[config.mk]
export PLATFORM = asap7
export DESIGN_NAME = inst_fetch_flat
export DESIGN_NICKNAME = d
export VERILOG_FILES = /design/src/rtl/inst_fetch_pkg.sv /design/src/rtl/inst_fetch_if.sv /design/src/rtl/inst_fetch_fifo.sv /design/src/rtl/inst_fetch.sv /design/src/flat_wrapper.sv
export SDC_FILE = /design/constraint.sdc
export NUM_CORES = 1
export LEC_CHECK = 0
export BUFFER_PORTS_ARGS = -buffer_cell BUFx2_ASAP7_75t_R
export CORE_MARGIN = 3
export CORE_UTILIZATION = 40
export CORNER = TC
export CTS_CLUSTER_DIAMETER = 50
export DETAILED_ROUTE_END_ITERATION = 16
export GPL_TIMING_DRIVEN = 0
export PLACE_DENSITY = 0.71
export SYNTH_ARGS = -nofsm -noshare
export SYNTH_HDL_FRONTEND = slang
export SYNTH_SLANG_ARGS = --single-unit
[constraint.sdc]
# times in ps, capacitances in fF
create_clock -name clk -period 810 [get_ports clk]
set_input_delay 0 -clock clk [delete_from_list [all_inputs] [get_ports clk]]
set_output_delay 0 -clock clk [all_outputs]
set_load 5 [all_outputs]
[src/rtl/inst_fetch_pkg.sv]
// Shared widths, reset vector and FSM state type for the
// instruction-fetch front end (no ports; imported by all fetch files).
package inst_fetch_pkg;

  localparam int WORD = 64;
  localparam int INST_SIZE = 32;
  localparam int INST_BYTES = 4;
  localparam int FETCH_DEPTH = 2;
  localparam logic [WORD-1:0] DEF_RESET_PC = 64'h0;

  typedef enum logic {
    ST_RUN,
    ST_KILL
  } fetch_st_e;

endpackage

[src/rtl/inst_fetch_if.sv]
// Fetch bus: imem request/response plus the inst valid/ready stream and
// redirect. master = fetch unit, slave = memory/decode environment.
interface inst_fetch_if
  import inst_fetch_pkg::*;
#(
  parameter int PC_W = WORD,
  parameter int INST_W = INST_SIZE
) ();

  logic              imem_req;
  logic [PC_W-1:0]   imem_addr;
  logic [INST_W-1:0] imem_rdata;
  logic              inst_valid;
  logic [INST_W-1:0] inst;
  logic [PC_W-1:0]   inst_pc;
  logic              id_ready;
  logic              redirect;
  logic [PC_W-1:0]   redirect_pc;

  modport master (
    output imem_req, imem_addr,
    output inst_valid, inst, inst_pc,
    input  imem_rdata, id_ready,
    input  redirect, redirect_pc
  );

  modport slave (
    input  imem_req, imem_addr,
    input  inst_valid, inst, inst_pc,
    output imem_rdata, id_ready,
    output redirect, redirect_pc
  );

endinterface

[src/rtl/inst_fetch_fifo.sv]
// Synchronous DEPTH-entry FIFO of {pc, inst}. Ports: clk, rst, push,
// pop, flush (beats push), wdata in; count and registered head out.
module inst_fetch_fifo #(
  parameter int DEPTH = 2,
  parameter int W = 96
) (
  input  logic                         clk,
  input  logic                         rst,
  input  logic                         push,
  input  logic                         pop,
  input  logic                         flush,
  input  logic [W-1:0]                 wdata,
  output logic [$clog2(DEPTH+1)-1:0]   count,
  output logic [W-1:0]                 head
);

  localparam int PW = (DEPTH > 1) ? $clog2(DEPTH) : 1;
  localparam int CW = $clog2(DEPTH + 1);

  logic [W-1:0]  mem_q [DEPTH];
  logic [W-1:0]  mem_d [DEPTH];
  logic [PW-1:0] wr_q, wr_d;
  logic [PW-1:0] rd_q, rd_d;
  logic [CW-1:0] cnt_q, cnt_d;

  function automatic logic [PW-1:0] bump(
    input logic [PW-1:0] p
  );
    return (p == PW'(DEPTH - 1)) ? '0 : p + PW'(1);
  endfunction

  always_comb begin
    mem_d = mem_q;
    wr_d  = wr_q;
    rd_d  = rd_q;
    cnt_d = cnt_q;
    if (flush) begin
      wr_d  = '0;
      rd_d  = '0;
      cnt_d = '0;
    end else begin
      if (push) begin
        mem_d[wr_q] = wdata;
        wr_d = bump(wr_q);
      end
      if (pop) begin
        rd_d = bump(rd_q);
      end
      cnt_d = cnt_q + CW'(push) - CW'(pop);
    end
  end

  always_ff @(posedge clk) begin
    if (rst) begin
      for (int i = 0; i < DEPTH; i++) begin
        mem_q[i] <= '0;
      end
      wr_q  <= '0;
      rd_q  <= '0;
      cnt_q <= '0;
    end else begin
      mem_q <= mem_d;
      wr_q  <= wr_d;
      rd_q  <= rd_d;
      cnt_q <= cnt_d;
    end
  end

  assign count = cnt_q;
  assign head  = mem_q[rd_q];

endmodule

[src/rtl/inst_fetch.sv]
// LEGv8 fetch front end: pc, 1-cycle imem issue, kill FSM, output FIFO.
// Ports: clk, rst (sync, active-high), bus (inst_fetch_if.master).
module inst_fetch
  import inst_fetch_pkg::*;
#(
  parameter int              PC_W     = WORD,
  parameter int              INST_W   = INST_SIZE,
  parameter logic [PC_W-1:0] RESET_PC = DEF_RESET_PC,
  parameter int              DEPTH    = FETCH_DEPTH
) (
  input logic          clk,
  input logic          rst,
  inst_fetch_if.master bus
);

  localparam int CW = $clog2(DEPTH + 1);
  localparam int EW = PC_W + INST_W;

  fetch_st_e       st_q, st_d;
  logic [PC_W-1:0] pc_q, pc_d;
  logic [PC_W-1:0] req_pc_q, req_pc_d;
  logic            inflight_q, inflight_d;

  logic [CW-1:0]   count;
  logic [EW-1:0]   head;
  logic [CW:0]     occ;
  logic            pop;
  logic            push;
  logic            issue;

  assign pop = bus.inst_valid & bus.id_ready;

  // Slots already claimed once this cycle's pop leaves the FIFO.
  assign occ = (CW+1)'(count)
             + (CW+1)'(inflight_q)
             - (CW+1)'(pop);

  assign issue = !rst && !bus.redirect
              && (occ < (CW+1)'(DEPTH));

  assign push = inflight_q && (st_q == ST_RUN);

  always_comb begin
    st_d       = st_q;
    pc_d       = pc_q;
    req_pc_d   = req_pc_q;
    inflight_d = issue;
    if (bus.redirect) begin
      pc_d = {bus.redirect_pc[PC_W-1:2], 2'b00};
    end else if (issue) begin
      pc_d     = pc_q + PC_W'(INST_BYTES);
      req_pc_d = pc_q;
    end
    unique case (st_q)
      ST_RUN: begin
        if (bus.redirect && inflight_q) begin
          st_d = ST_KILL;
        end
      end
      ST_KILL: begin
        st_d = (bus.redirect && inflight_q)
             ? ST_KILL : ST_RUN;
      end
      default: st_d = ST_RUN;
    endcase
  end

  always_ff @(posedge clk) begin
    if (rst) begin
      st_q       <= ST_RUN;
      pc_q       <= {RESET_PC[PC_W-1:2], 2'b00};
      req_pc_q   <= '0;
      inflight_q <= 1'b0;
    end else begin
      st_q       <= st_d;
      pc_q       <= pc_d;
      req_pc_q   <= req_pc_d;
      inflight_q <= inflight_d;
    end
  end

  inst_fetch_fifo #(
    .DEPTH (DEPTH),
    .W     (EW)
  ) u_fifo (
    .clk   (clk),
    .rst   (rst),
    .push  (push),
    .pop   (pop),
    .flush (bus.redirect),
    .wdata ({req_pc_q, bus.imem_rdata}),
    .count (count),
    .head  (head)
  );

  assign bus.imem_req   = issue;
  assign bus.imem_addr  = pc_q;
  assign bus.inst_valid = (count != '0);
  assign bus.inst_pc    = head[EW-1:INST_W];
  assign bus.inst       = head[INST_W-1:0];

endmodule
[src/flat_wrapper.sv]
// flat-port wrapper written by rule: the top's interface ports become plain ports
module inst_fetch_flat import inst_fetch_pkg::*;
#(
  parameter int              PC_W     = WORD,
  parameter int              INST_W   = INST_SIZE,
  parameter logic [PC_W-1:0] RESET_PC = DEF_RESET_PC,
  parameter int              DEPTH    = FETCH_DEPTH
)
  (clk, rst, bus_imem_req, bus_imem_addr, bus_inst_valid, bus_inst, bus_inst_pc, bus_imem_rdata, bus_id_ready, bus_redirect, bus_redirect_pc);
  inst_fetch_if #(.PC_W(PC_W), .INST_W(INST_W)) bus_i ();
  input logic clk;
  input logic rst;
  output wire logic [$bits(bus_i.imem_req)-1:0] bus_imem_req;
  output wire logic [$bits(bus_i.imem_addr)-1:0] bus_imem_addr;
  output wire logic [$bits(bus_i.inst_valid)-1:0] bus_inst_valid;
  output wire logic [$bits(bus_i.inst)-1:0] bus_inst;
  output wire logic [$bits(bus_i.inst_pc)-1:0] bus_inst_pc;
  input wire logic [$bits(bus_i.imem_rdata)-1:0] bus_imem_rdata;
  input wire logic [$bits(bus_i.id_ready)-1:0] bus_id_ready;
  input wire logic [$bits(bus_i.redirect)-1:0] bus_redirect;
  input wire logic [$bits(bus_i.redirect_pc)-1:0] bus_redirect_pc;
  assign bus_imem_req = bus_i.imem_req;
  assign bus_imem_addr = bus_i.imem_addr;
  assign bus_inst_valid = bus_i.inst_valid;
  assign bus_inst = bus_i.inst;
  assign bus_inst_pc = bus_i.inst_pc;
  assign bus_i.imem_rdata = bus_imem_rdata;
  assign bus_i.id_ready = bus_id_ready;
  assign bus_i.redirect = bus_redirect;
  assign bus_i.redirect_pc = bus_redirect_pc;
  inst_fetch #(.PC_W(PC_W), .INST_W(INST_W), .RESET_PC(RESET_PC), .DEPTH(DEPTH)) u_core (.clk(clk), .rst(rst), .bus(bus_i));
endmodule
Word level (Yosys, flattened, before mapping):

Cells that the tools add are included.

* add/subtract/negate cells: 7
* multiply operators: 0
* divide/modulo/power cells: 0
* order comparisons: 4
* equality and inequality tests: 0
* shift operators: 0
* muxes and demuxes: 11
* bitwise operators: 5
* reductions and logical operators: 12

Operators by type and width (number)
* 96-bit two-way mux: 4
* 192-bit bitwise mux: 1
* 64-bit two-way mux: 2
* 96-bit demux with 1-bit select: 1
* 64-bit by 3-bit adder with 64-bit output, second input constant: 1
* 1-bit logical AND: 5
* 2-bit greater-or-equal comparator, second input constant: 2
* 1-bit NOT with 2-bit output: 2
* 2-bit AND reduction: 2
* 2-bit nonzero test: 2
* 2-bit by 1-bit adder with 3-bit output: 1
* 3-bit by 2-bit less-than comparator with 1-bit output, second input constant: 1
* 1-bit two-way mux: 3
* 3-bit by 1-bit subtractor with 3-bit output: 1
* 1-bit adder, second input constant: 2
* 2-bit by 1-bit adder with 2-bit output: 1
* 1-bit zero test: 2
* 2-bit by 1-bit less-than comparator with 1-bit output, second input constant: 1
* 1-bit NOT: 2
* 2-bit OR reduction: 1
* 2-bit by 1-bit subtractor with 2-bit output: 1
* 1-bit bitwise AND: 1

* register bits after elaboration: 326
* latch bits: 0
* bits in writable memories: 0
* ROM bits: 0
* input port bits: 100
* output and inout port bits: 162
* word-level logic and storage cells: 49
* memories kept: 0

Logic depth before layout (Yosys ltp):

Gate-level depths: netlist of run 1.

* depth in word-level cells: 7
* gate-level depth with buffers: 10
* mapped depth without buffers: 7

By module:

A second synthesis of run 1 with hierarchy kept.

* cells, all modules: 1818
* area, all modules: 232.711 sq um

By module, submodules not included
* inst_fetch_fifo: times used 1, cells an instance 974, area each 131.147 sq um, sequential area each 57.154 sq um
* inst_fetch: times used 1, cells an instance 844, area each 101.564 sq um, sequential area each 36.742 sq um

Least setup slack after synthesis of run 1:

OpenSTA, ideal clock, no wires.

* path type: register to register
* start: reg u_core.pc_q[14] (netlist: u_core.bus.imem_addr[14])
* end: reg u_core.pc_q[62] (netlist: u_core.bus.imem_addr[62])
* setup time: 20.4 ps
* arrival: 327.2 ps
* data required time: 789.6 ps
* path slack: 462.4 ps
* stages on the path, launching flop included: 10
* path buffers: 3
* period minus slack after synthesis: 347.6 ps
* cells stage by stage: DFFHQNx1 BUFx6f OR5x1 BUFx6f OR2x2 BUFx6f OR3x1 OR5x1 OA211x2 NOR2x2

* cells in the longest elaborated chain, start to end: 3

Ends and longest elaborated chain
* start: declaration: RTL line inst_fetch.sv:20 `logic [PC_W-1:0] pc_q, pc_d;`
* start signal: assignment: RTL line inst_fetch.sv:71 `pc_q <= {RESET_PC[PC_W-1:2], 2'b00};`
* start signal: assignment: RTL line inst_fetch.sv:76 `pc_q <= pc_d;`
* 64-bit by 3-bit adder with 64-bit output: RTL line inst_fetch.sv:51 `pc_d = pc_q + PC_W'(INST_BYTES);`
* 64-bit two-way mux: RTL line inst_fetch.sv:50 `end else if (issue) begin`
* 64-bit two-way mux: RTL line inst_fetch.sv:48 `if (bus.redirect) begin`

Every way passes these cells. The select of a mux whose other input is x is not followed.
A chain may end at the register's enable or synchronous reset.

Worst setup path after layout of run 1:

* start: reg u_core.u_fifo.cnt_q[0] (netlist: u_core.u_fifo.count[0])
* end: out bus_imem_req

* cells in the longest elaborated chain, start to end: 5
* elaborated cells on any way between the ends: 6
* classes of those cells: add/sub: 2; order compare: 1; bitwise: 1; reduce/logical: 2

Ends and longest elaborated chain
* start: declaration: RTL line inst_fetch_fifo.sv:24 `logic [CW-1:0] cnt_q, cnt_d;`
* start signal: assignment: RTL line inst_fetch_fifo.sv:65 `cnt_q <= cnt_d;`
* branches (longest 2 deep; another with 2-bit by 1-bit adder with 3-bit output)
* 3-bit by 1-bit subtractor with 3-bit output (*): RTL line inst_fetch.sv:36 `- (CW+1)'(pop);`
* 3-bit by 2-bit less-than comparator with 1-bit output (*): RTL line inst_fetch.sv:39 `&& (occ < (CW+1)'(DEPTH));`
* 1-bit logical AND (*): RTL line inst_fetch.sv:39
* end: declaration: RTL line flat_wrapper.sv:13 `output wire logic [$bits(bus_i.imem_req)-1:0] bus_imem_req;`

Every way passes the cells marked *.

==> impl_metrics.csv, run 1 <==
group,metric,value,unit
pwr,p_leak,272,nW
place,finalWeightedCongestion,0.600,
timing,max_freq,2.34,GHz
setup_path,crit_type,"reg2out",
setup_path,reg2reg_slack,402,ps
route,wire_per_inst,2.82,um
grt,grt_pass1_vias,17900,
place,dp_hpwl,5520,um
floorplanning,dieWidth,29.7,um
timing,report.final.slew_viol_count,0,
clocking,clkTransAtPathRegs,19,ps
synth,synthCells,1794,
pwr,p_int,0.769,mW
clocking,ctsResizeCount,0,
route,drtIter0Drc,573,
setup_path,start_kind,"flop",
setup_path,cp.arrival,428,ps
timing,period_share,52.8,%
floorplanning,die-area,882,um^2
clocking,clkLatencyLatePin,89,ps
finish,syn_to_final_growth,25.2,%
status,status,"finished clean",
timing,relSlewSlack,71.7,%
route,viasPerCell,7.56,
grt,grt_max_degree,24,
route,ant_nets,0,
clocking,clock-root-buffer,"BUFx8",
grt,grt.overflow.total,0,
finish,num-fill-cells,2743,
clocking,cts_buffer_depth,3,
synth,ys_top_cells_by_count,"NAND2x1, DFFHQNx1, OA211x2, INVx1, OA21x2",
synth,ys_warn_count,1,
setup_path,worstRegToRegCells,10,
pwr,power.share.clock,33.6,%
finish,diodes,0,
floorplanning,core_area,549,um^2
clocking,cts_tree,"built",
timing,final.setup_skew,8.66,ps
pwr,power_density,3760,mW/mm^2
pwr,swShare,27.2,%
synth,synth.avg_cell_area,0.125,um^2
worst_hold_path,min_from,"bus_redirect_pc[2]",
timing,setup_viol,0,
setup_path,crit_required,810,ps
run,drv_cap,0,
clocking,cts_buffers,19,
clocking,cts_sinks,318,
route,wirelength,7340,um
worst_hold_path,hold_path_end,"u_core.bus.imem_addr[2]$_SDFFE_PP0P_",
finish,final_cells,2604,
setup_path,reg2reg_from,"u_core.bus.imem_addr[11]$_SDFFE_PP0P_",
timing,hold_violations,0,
synth,synth_flop_cell,"DFFHQNx1",
grt,grt_pass1_wl,10500,um
synth,synthMostInstantiatedCell,"NAND2x1",
timing,worst_slack,382,ps
worst_hold_path,hold_path_class,"in2reg",
timing,period_needed,428,ps
route,drc,0,
synth,synth_top_area_share,41.3,%
synth,synth_seq_area_share,41.3,%
clocking,cts.htree.levels,1,
synth,yosys.area.top_type,"DFFHQNx1",
floorplanning,die_y,29.7,um
finish,final_nets,2521,
floorplanning,floorplan.initialDensity,40.9,%
pwr,combPwrFrac,18.0,%
grt,track_usage,9.43,%
place,place_inst,2224,
setup_path,r2r_end,"u_core.bus.imem_addr[46]$_SDFFE_PP0P_",
synth,syn_area,225,um^2
pwr,switching_power,0.287,mW
synth,synth_cell_types,32,
pwr,p_seq_share,48.5,%
synth,synth.ff_latch_count,318,
timing,holdWs,2.71,ps
synth,synthTopCellsByArea,"DFFHQNx1, OA211x2, NAND2x1",
finish,drive_gt1_share,51.6,%
finish,finish.utilization,51.2,%
route,vias,19700,
timing,fin_tns_setup,0,ps
place,port_buffers,255,
clocking,postCtsSetupBuffers,0,
timing,worstMarginPinSlew,90.5,ps
setup_path,crit_path_end_kind,"output pin",
synth,synth-async-reset-ratio,0,%
clocking,ctsHoldBuffers,347,
pwr,peakVddDrop,1740,uV
setup_path,crit_fanout,10,
worst_hold_path,hold-path-cell-count,7,
route,drtPass1Iterations,4,
floorplanning,num_rows,86,
place,dp_slack,434,ps
timing,rsz0062_at_grt,"false",
floorplanning,io-pin-count,262,
[cells by family after synthesis]
group	count (synthesis)	share of synthesized area [%]
XOR/XNOR	5	0.357
other	1	0.0195
flip-flops	318	41.3
AND/OR/NAND/NOR	563	22.9
AO/OA/AOI/OAI	527	26.0
buffers and inverters	380	9.49
[state kept, by name, summed over array words and instances (netlist names)]
| name | cells |
|---|---|
| u_core.st_q | 1 |
| u_core.u_fifo.count | 2 |
| u_core.inflight_q | 1 |
| u_core.u_fifo.rd_q | 1 |
| u_core.bus.imem_addr | 62 |
| u_core.req_pc_q | 62 |
| u_core.u_fifo.mem_q | 188 |
| u_core.u_fifo.wr_q | 1 |
[through the flow]
step	instance area [um^2]	power, mW
2_1_floorplan	225	0.639
3_3_place_gp	248	0.686
3_5_place_dp	248	0.687
4_1_cts	281	1.06
5_1_grt	281	1.08
6_report	281	1.06
[worst max-delay path, stage by stage (launching register included)]
cell	delay, ps
DFFHQNx1	67
AO21x1	40
AO21x1	36
NAND2x1	25
INVx1	29
BUFx2	44
BUFx2	48
BUFx2	40
[metal layers]
layer	up-vias	global-route usage (%)	wire, um
M7	-	0	0
M6	0	0	3
M5	2	2.00	252
M4	237	4.24	1110
M3	1603	19.4	3490
M2	10500	20.1	2490
M1	7354	-	-
[power by group through the flow]
stage               clock [mW]  combinational, mW  sequential (mW)
floorplan                    0              0.115            0.524
global placement             0              0.159            0.527
detailed placement           0              0.160            0.527
CTS                      0.354              0.189            0.513
global route             0.367              0.197            0.512
finish                   0.354              0.190            0.512
[cells in the final DEF (no fill, tap or decap), types with 2 or more instances in the layout]
cell type,netlist,layout
AO22x1,2,2
OAI21x1,3,3
BUFx8,0,3
AND3x1,30,30
OR2x2,44,44
BUFx6f,4,4
AOI21x1,22,22
AND2x2,14,14
OA21x2,153,153
BUFx4f,0,3
DFFHQNx1,318,318
BUFx3,4,4
BUFx16f,0,16
XOR2x2,2,2
OR5x1,14,14
BUFx10,0,3
XNOR2x2,3,3
AO21x1,51,51
AOI211x1,9,9
NOR3x1,8,8
BUFx2,141,748
AND4x1,13,13
OR4x2,2,2
AND5x1,6,6
OR4x1,36,36
NAND2x1,324,324
NOR2x1,40,40
OR3x1,29,29
INVx1,231,231
AO221x1,3,3
OA211x2,251,251
TIELOx1,1,4
AO32x1,33,33
[cell type report]
class / count / area (um^2) / share of cell area, %
repair buffers: 603 / 44.0 / 15.6
clock inverters: 2 / 0.175 / 0.0622
plain buffers: 149 / 11.2 / 3.99
inverters: 231 / 10.1 / 3.59
clock buffers: 30 / 7.35 / 2.61
multi-input cells: 1095 / 111 / 39.3
flip-flops and latches: 318 / 92.7 / 33.0
well taps: 172 / 5.02 / 1.78
tie cells: 4 / 0.175 / 0.0622
[worst max-delay path by stage]
stage	startpoint	to	slack, ps	cells past startpoint
6_report	u_core.u_fifo.count[0]$_SDFF_PP0_	bus_imem_req	382	7
5_1_grt	u_core.u_fifo.count[0]$_SDFF_PP0_	bus_imem_req	369	7
4_1_cts	u_core.u_fifo.count[0]$_SDFF_PP0_	bus_imem_req	386	7
3_5_place_dp	u_core.bus.imem_addr[11]$_SDFFE_PP0P_	u_core.bus.imem_addr[62]$_SDFFE_PP0P_	434	7
3_3_place_gp	u_core.bus.imem_addr[11]$_SDFFE_PP0P_	u_core.bus.imem_addr[62]$_SDFFE_PP0P_	435	7
2_1_floorplan	u_core.bus.imem_addr[14]$_SDFFE_PP0P_	u_core.bus.imem_addr[62]$_SDFFE_PP0P_	462	9
Note: power is estimated with default switching activity, not from simulation.
==> run 2: changes to the inputs <==
--- a/config.mk
+++ b/config.mk
@@ -12,7 +12,7 @@
 export CTS_CLUSTER_DIAMETER = 50
 export DETAILED_ROUTE_END_ITERATION = 16
 export GPL_TIMING_DRIVEN = 0
-export PLACE_DENSITY = 0.71
+export PLACE_DENSITY = 0.73
 export SYNTH_ARGS = -nofsm -noshare
 export SYNTH_HDL_FRONTEND = slang
 export SYNTH_SLANG_ARGS = --single-unit
==> constraint.sdc (replaced) <==
# times in ps, capacitances in fF
create_clock -name clk -period 360 [get_ports clk]
set_input_delay 0 -clock clk [delete_from_list [all_inputs] [get_ports clk]]
set_output_delay 0 -clock clk [all_outputs]
set_load 5 [all_outputs]
==> run 2 against run 1 <==
The flow now finishes with violations (negative setup slack). Total power rose by 130%. Largest power group unchanged. Sequential cell count unchanged. Via count is 2.6% higher. Wire length is 1.4% higher. Die area did not move.
==> impl_metrics.csv, run 2 (synthesized netlist as in run 1, its figures left out) <==
group,metric,value,unit
setup_path,cp_slowest_stage_delay,53,ps
timing,rsz0062_at_grt,"true",
route,m3WireLength,3510,um
setup_path,cp_common_cell,"OR3x1",
pwr,p_int,1.75,mW
clocking,clock-root-buffer,"BUFx8",
status,violations,"negative setup slack",
setup_path,worst-path-buf-inv,4,
timing,max_freq,2.76,GHz
timing,worst_slack,-1.96,ps
timing,fin_tns_setup,-2.93,ps
place,dp_slack,-20.5,ps
grt,grt.overflow.total,0,
setup_path,crit_slowest_cell,"DFFHQNx1",
floorplanning,num_rows,86,
pwr,switching_power,0.692,mW
floorplanning,die_y,29.7,um
clocking,cts_sinks,318,
pwr,p_seq_share,47.1,%
route,wl_m2,2460,um
route,vias,20200,
route,ant_nets,0,
setup_path,reg2reg_slack,-2,ps
run,drv_cap,0,
setup_path,crit_required,448,ps
finish,syn_to_final_growth,28.3,%
timing,hold_violations,0,
timing,final.setup_skew,11.7,ps
clocking,clkTransAtPathRegs,19,ps
route,drc,0,
grt,grt_pass1_vias,18100,
finish,final_nets,2584,
setup_path,cp.arrival,450,ps
finish,largest_reg_flops,188,
finish,num-fill-cells,2671,
worst_hold_path,hold_path_end,"u_core.u_fifo.rd_q$_SDFFE_PP0P_",
setup_path,crit_fanout,5,
pwr,peakVddDrop,3650,uV
pwr,combPwrFrac,18.1,%
timing,relSlewSlack,70.9,%
setup_path,reg2reg_from,"u_core.bus.imem_addr[3]$_SDFFE_PP0P_",
setup_path,worstRegToRegCells,10,
setup_path,crit_type,"reg2reg",
timing,setup_viol,2,
setup_path,r2r_end,"u_core.bus.imem_addr[50]$_SDFFE_PP0P_",
finish,final_cell_mix,"BUFx2, NAND2x1, DFFHQNx1, OA211x2, INVx1",
setup_path,cp_top_family,"simple AND/OR/NAND/NOR gates",
pwr,power_density,8460,mW/mm^2
timing,worstMarginPinSlew,93.2,ps
route,drtIter0Drc,466,
place,port_buffers,255,
floorplanning,die-area,882,um^2
finish,final_common_cell,"BUFx2",
timing,period_share,101,%
route,drtPass1Iterations,6,
pwr,swShare,28.4,%
floorplanning,core_area,549,um^2
route,wirelength,7450,um
grt,grt_max_degree,25,
timing,period_needed,362,ps
setup_path,crit_path_end_kind,"flop",
place,finalWeightedCongestion,0.617,
clocking,cts_tree,"built",
status,status,"complete, but fails checks",
pwr,power.share.clock,34.8,%
grt,track_usage,9.56,%
worst_hold_path,min_from,"bus_id_ready",
finish,drive_gt1_share,53.3,%
timing,report.final.slew_viol_count,0,
floorplanning,floorplan.initialDensity,40.9,%
floorplanning,dieWidth,29.7,um
clocking,cts_buffers,20,
setup_path,start_kind,"flop",
route,wire_per_inst,2.79,um
floorplanning,io-pin-count,262,
finish,diodes,0,
route,wl_m4,1180,um
pwr,p_leak,282,nW
grt,grt_pass1_wl,10700,um
worst_hold_path,hold-path-cell-count,6,
clocking,cts_buffer_depth,3,
clocking,cts.htree.levels,1,
route,viasPerCell,7.57,
setup_path,crit_chain,"BUFx6f > OR3x1 > BUFx6f > OR3x1 > BUFx2 > OR3x1 > AND3x1 > AO221x1 > BUFx2 > OA21x2",
worst_hold_path,hold_path_class,"in2reg",
finish,top_register,"u_core.u_fifo.mem_q",
place,dp_hpwl,5530,um
clocking,clkLatencyLatePin,95,ps
run 2: layer usage:
layer	up-vias	GRT usage (%)	share of wire [%]
M2	10700	20.0	33
M6	6	0	0
M3	1750	19.5	47
M4	231	4.69	16
M5	8	2.16	3.7
M7	-	0.106	0.20
M1	7481	-	-
run 2: repair_timing:
action                                 4_1_cts  5_1_grt
endpoints found under the hold margin      135        1
setup buffers                               10       23
setup endpoints to repair                   13       36
hold buffers                               375        1
pin swaps                                    2        4
gates resized for setup                     13       12
cloned                                       0        1
run 2: how the worst max path moves through the flow:
| stage | depth (start not counted) | start | slack (ps) | to |
|---|---|---|---|---|
| final | 10 | u_core.bus.imem_addr[3]$_SDFFE_PP0P_ | -2 | u_core.bus.imem_addr[50]$_SDFFE_PP0P_ |
| after detailed placement | 7 | u_core.bus.imem_addr[11]$_SDFFE_PP0P_ | -21 | u_core.bus.imem_addr[62]$_SDFFE_PP0P_ |
| after CTS | 10 | u_core.bus.imem_addr[3]$_SDFFE_PP0P_ | 0.5 | u_core.bus.imem_addr[59]$_SDFFE_PP0P_ |
| after global routing | 10 | u_core.bus.imem_addr[3]$_SDFFE_PP0P_ | -3 | u_core.bus.imem_addr[59]$_SDFFE_PP0P_ |
| after floorplan | 9 | u_core.bus.imem_addr[14]$_SDFFE_PP0P_ | 12 | u_core.bus.imem_addr[62]$_SDFFE_PP0P_ |
| after global placement | 7 | u_core.bus.imem_addr[11]$_SDFFE_PP0P_ | -20 | u_core.bus.imem_addr[62]$_SDFFE_PP0P_ |
run 2: worst min-delay path, stage by stage:
cell     delay [ps]
BUFx2            16
BUFx2            17
BUFx2            20
NAND2x1          13
XOR2x2           27
AND2x2           17
run 2: layout make-up:
class / count / area (um^2) / area share (%)
Buffer: 149 / 11.6 / 4.04
Clock buffer: 27 / 7.12 / 2.47
Clock inverter: 8 / 1.65 / 0.572
Inverter: 231 / 10.1 / 3.51
Multi-Input combinational cell: 1095 / 111 / 38.4
Sequential cell: 318 / 92.8 / 32.2
Tap cell: 172 / 5.02 / 1.74
Tie cell: 4 / 0.175 / 0.0607
Timing Repair Buffer: 665 / 49.0 / 17.0
run 2: per-stage QoR:
stage          std cells  cell area [um^2]  hold WS [ps]  total power, mW  util (%)
4_1_cts             2644               286         0.231             2.43      52.0
2_1_floorplan       1797               225          7.39             1.44         -
6_report            2669               288          1.67             2.44      52.5
3_3_place_gp        2224               248          30.5             1.54      45.2
5_1_grt             2669               288          1.56             2.49      52.5
3_5_place_dp        2224               248          30.8             1.55      45.2
run 2: power by group through the flow:
stage / sequential (mW) / combinational [mW] / clock (mW)
2_1_floorplan: 1.18 / 0.259 / 0
3_3_place_gp: 1.19 / 0.357 / 0
3_5_place_dp: 1.19 / 0.360 / 0
4_1_cts: 1.15 / 0.434 / 0.847
5_1_grt: 1.15 / 0.459 / 0.876
6_report: 1.15 / 0.441 / 0.848
==> run 3: changes to the inputs <==
--- a/config.mk
+++ b/config.mk
@@ -6,13 +6,15 @@
 export NUM_CORES = 1
 export LEC_CHECK = 0
 export BUFFER_PORTS_ARGS = -buffer_cell BUFx2_ASAP7_75t_R
+export CELL_PAD_IN_SITES_DETAIL_PLACEMENT = 1
+export CELL_PAD_IN_SITES_GLOBAL_PLACEMENT = 1
 export CORE_MARGIN = 3
 export CORE_UTILIZATION = 40
 export CORNER = TC
 export CTS_CLUSTER_DIAMETER = 50
 export DETAILED_ROUTE_END_ITERATION = 16
 export GPL_TIMING_DRIVEN = 0
-export PLACE_DENSITY = 0.73
+export PLACE_DENSITY = 0.87
 export SYNTH_ARGS = -nofsm -noshare
 export SYNTH_HDL_FRONTEND = slang
 export SYNTH_SLANG_ARGS = --single-unit
==> run 3 against run 2 <==
Largest power group unchanged. Clock-buffer cell count increased by 3. Wire length grew 13%. Global-route usage grew 1.1 points. Combinational power is essentially flat. Setup slack got worse by 3.0 ps. Sequential cell count unchanged. The run still ends with negative setup slack unresolved. Utilization fell by 0.57 points. Sequential share of layout area rose by 0.36 points. Clock skew is 0.55 ps lower. Total power down 0.59%. Critical path depth unchanged.
==> impl_metrics.csv, run 3 (synthesized netlist as in run 1, its figures left out) <==
group,metric,value,unit
floorplanning,floorplan.initialDensity,40.9,%
floorplanning,dieWidth,29.7,um
finish,largest_reg_flops,188,
worst_hold_path,hold_path_class,"in2reg",
clocking,cts_buffer_depth,3,
grt,grt_max_degree,24,
finish,final_nets,2552,
clocking,clkTransAtPathRegs,17,ps
route,viasPerCell,7.84,
timing,hold_violations,0,
grt,grt_pass1_wl,11800,um
finish,drive_gt1_share,52.8,%
setup_path,start_kind,"flop",
timing,max_freq,2.74,GHz
clocking,cts.htree.levels,1,
setup_path,crit_path_end_kind,"flop",
pwr,power_density,8500,mW/mm^2
finish,diodes,0,
setup_path,cp.arrival,441,ps
pwr,p_leak,278,nW
route,drc,0,
floorplanning,die_y,29.7,um
floorplanning,die-area,882,um^2
timing,relSlewSlack,69.7,%
grt,track_usage,10.7,%
floorplanning,core_area,549,um^2
status,status,"complete, but fails checks",
finish,multi_input_area,111,um^2
setup_path,crit_fanout,10,
finish,final_cell_mix,"BUFx2, NAND2x1, DFFHQNx1, OA211x2, INVx1",
route,drtIter0Drc,595,
floorplanning,num_rows,86,
timing,period_share,101,%
pwr,peakVddDrop,3600,uV
clocking,cts_sinks,318,
finish,finish.utilization,51.9,%
clocking,cts_buffers,19,
timing,worstMarginPinSlew,97.1,ps
timing,fin_tns_setup,-17.7,ps
finish,seqCellArea,92.8,um^2
finish,num-fill-cells,3946,
clocking,clock-root-buffer,"BUFx8",
timing,setup_viol,9,
timing,report.final.slew_viol_count,0,
clocking,cts_tree,"built",
route,vias,20700,
clocking,clkLatencyLatePin,93,ps
setup_path,crit_required,436,ps
timing,holdWs,3.17,ps
timing,final.setup_skew,11.1,ps
finish,final_cells,2636,
route,wire_per_inst,3.20,um
status,violations,"negative setup slack",
finish,top_register,"u_core.u_fifo.mem_q",
place,place_inst,2224,
finish,syn_to_final_growth,26.9,%
floorplanning,io-pin-count,262,
place,finalWeightedCongestion,0.607,
route,drtPass1Iterations,4,
place,dp_hpwl,5810,um
grt,grt.overflow.total,0,
place,dp_slack,-16.7,ps
timing,worst_slack,-4.94,ps
setup_path,crit_type,"reg2reg",
timing,period_needed,365,ps
route,wirelength,8430,um
grt,grt_pass1_vias,19100,
route,ant_nets,0,
run,drv_cap,0,
finish,final_common_cell,"BUFx2",
place,port_buffers,255,
run 3: cell types whose count changed in the layout (fill, tap and decap cells not counted), moves of 2 or more:
cell / change
BUFx10: +2
BUFx2: -23
INVx6: -2
DFFHQNx1: -2
DFFHQNx2: +2
BUFx3: -7
run 3: per-stage QoR:
step	area, um^2	power [mW]
detailed placement	248	1.55
CTS	283	2.41
floorplan	225	1.44
finish	285	2.42
global placement	248	1.54
global route	285	2.47
run 3: power by group:
group	leakage [nW]	total (mW)	switching, mW	internal [mW]
Clock	12.2	0.829	0.378	0.451
Combinational	195	0.443	0.235	0.207
Sequential	71.0	1.15	0.0490	1.10
Total	278	2.42	0.663	1.76
run 3: final cells by class:
class	instances	area share (%)
clock buffer	30	2.70
inverter	231	3.55
timing repair buffer	634	16.4
tie	4	0.0614
multi-input combinational	1095	38.9
tap	172	1.76
clock inverter	3	0.0869
sequential	318	32.5
buffer	149	4.08
run 3: worst paths after layout:
| check | slack [ps] | end | depth (start not counted) | start |
|---|---|---|---|---|
| setup / recovery | -5 | u_core.bus.imem_addr[21]$_SDFFE_PP0P_ | 10 | u_core.bus.imem_addr[3]$_SDFFE_PP0P_ |
| hold / removal | 3 | u_core.bus.imem_addr[10]$_SDFFE_PP0P_ | 6 | bus_redirect_pc[10] |
| setup reg to reg | -5 | u_core.bus.imem_addr[21]$_SDFFE_PP0P_ | 10 | u_core.bus.imem_addr[3]$_SDFFE_PP0P_ |
| hold reg to reg | 69 | u_core.req_pc_q[6]$_SDFFE_PP0P_ | 1 | u_core.bus.imem_addr[6]$_SDFFE_PP0P_ |
run 3: critical path, stage by stage, from the launching register on:
cell and delay (ps):
DFFHQNx1 54, BUFx6f 24, OR3x1 35, BUFx6f 24
OR3x1 42, BUFx6f 26, BUFx3 31, OR4x1 45
NAND2x1 16, AND3x1 29, OA21x2 23
run 3: layer usage:
layer,wire (um),vias to the layer above,global-route usage [%]
M5,304,6,2.41
M6,4,0,0
M7,0,-,0
M4,1130,270,4.13
M1,-,7416,-
M3,4270,1713,23.4
M2,2720,11300,21.5
run 3: timing repair:
action | CTS | global route
hold buffers | 351 | 1
cloned | 0 | 1
setup buffers | 7 | 19
pin swaps | 3 | 5
endpoints found under the hold margin | 133 | 1
endpoints found under the setup margin | 14 | 49
resized for setup | 11 | 18
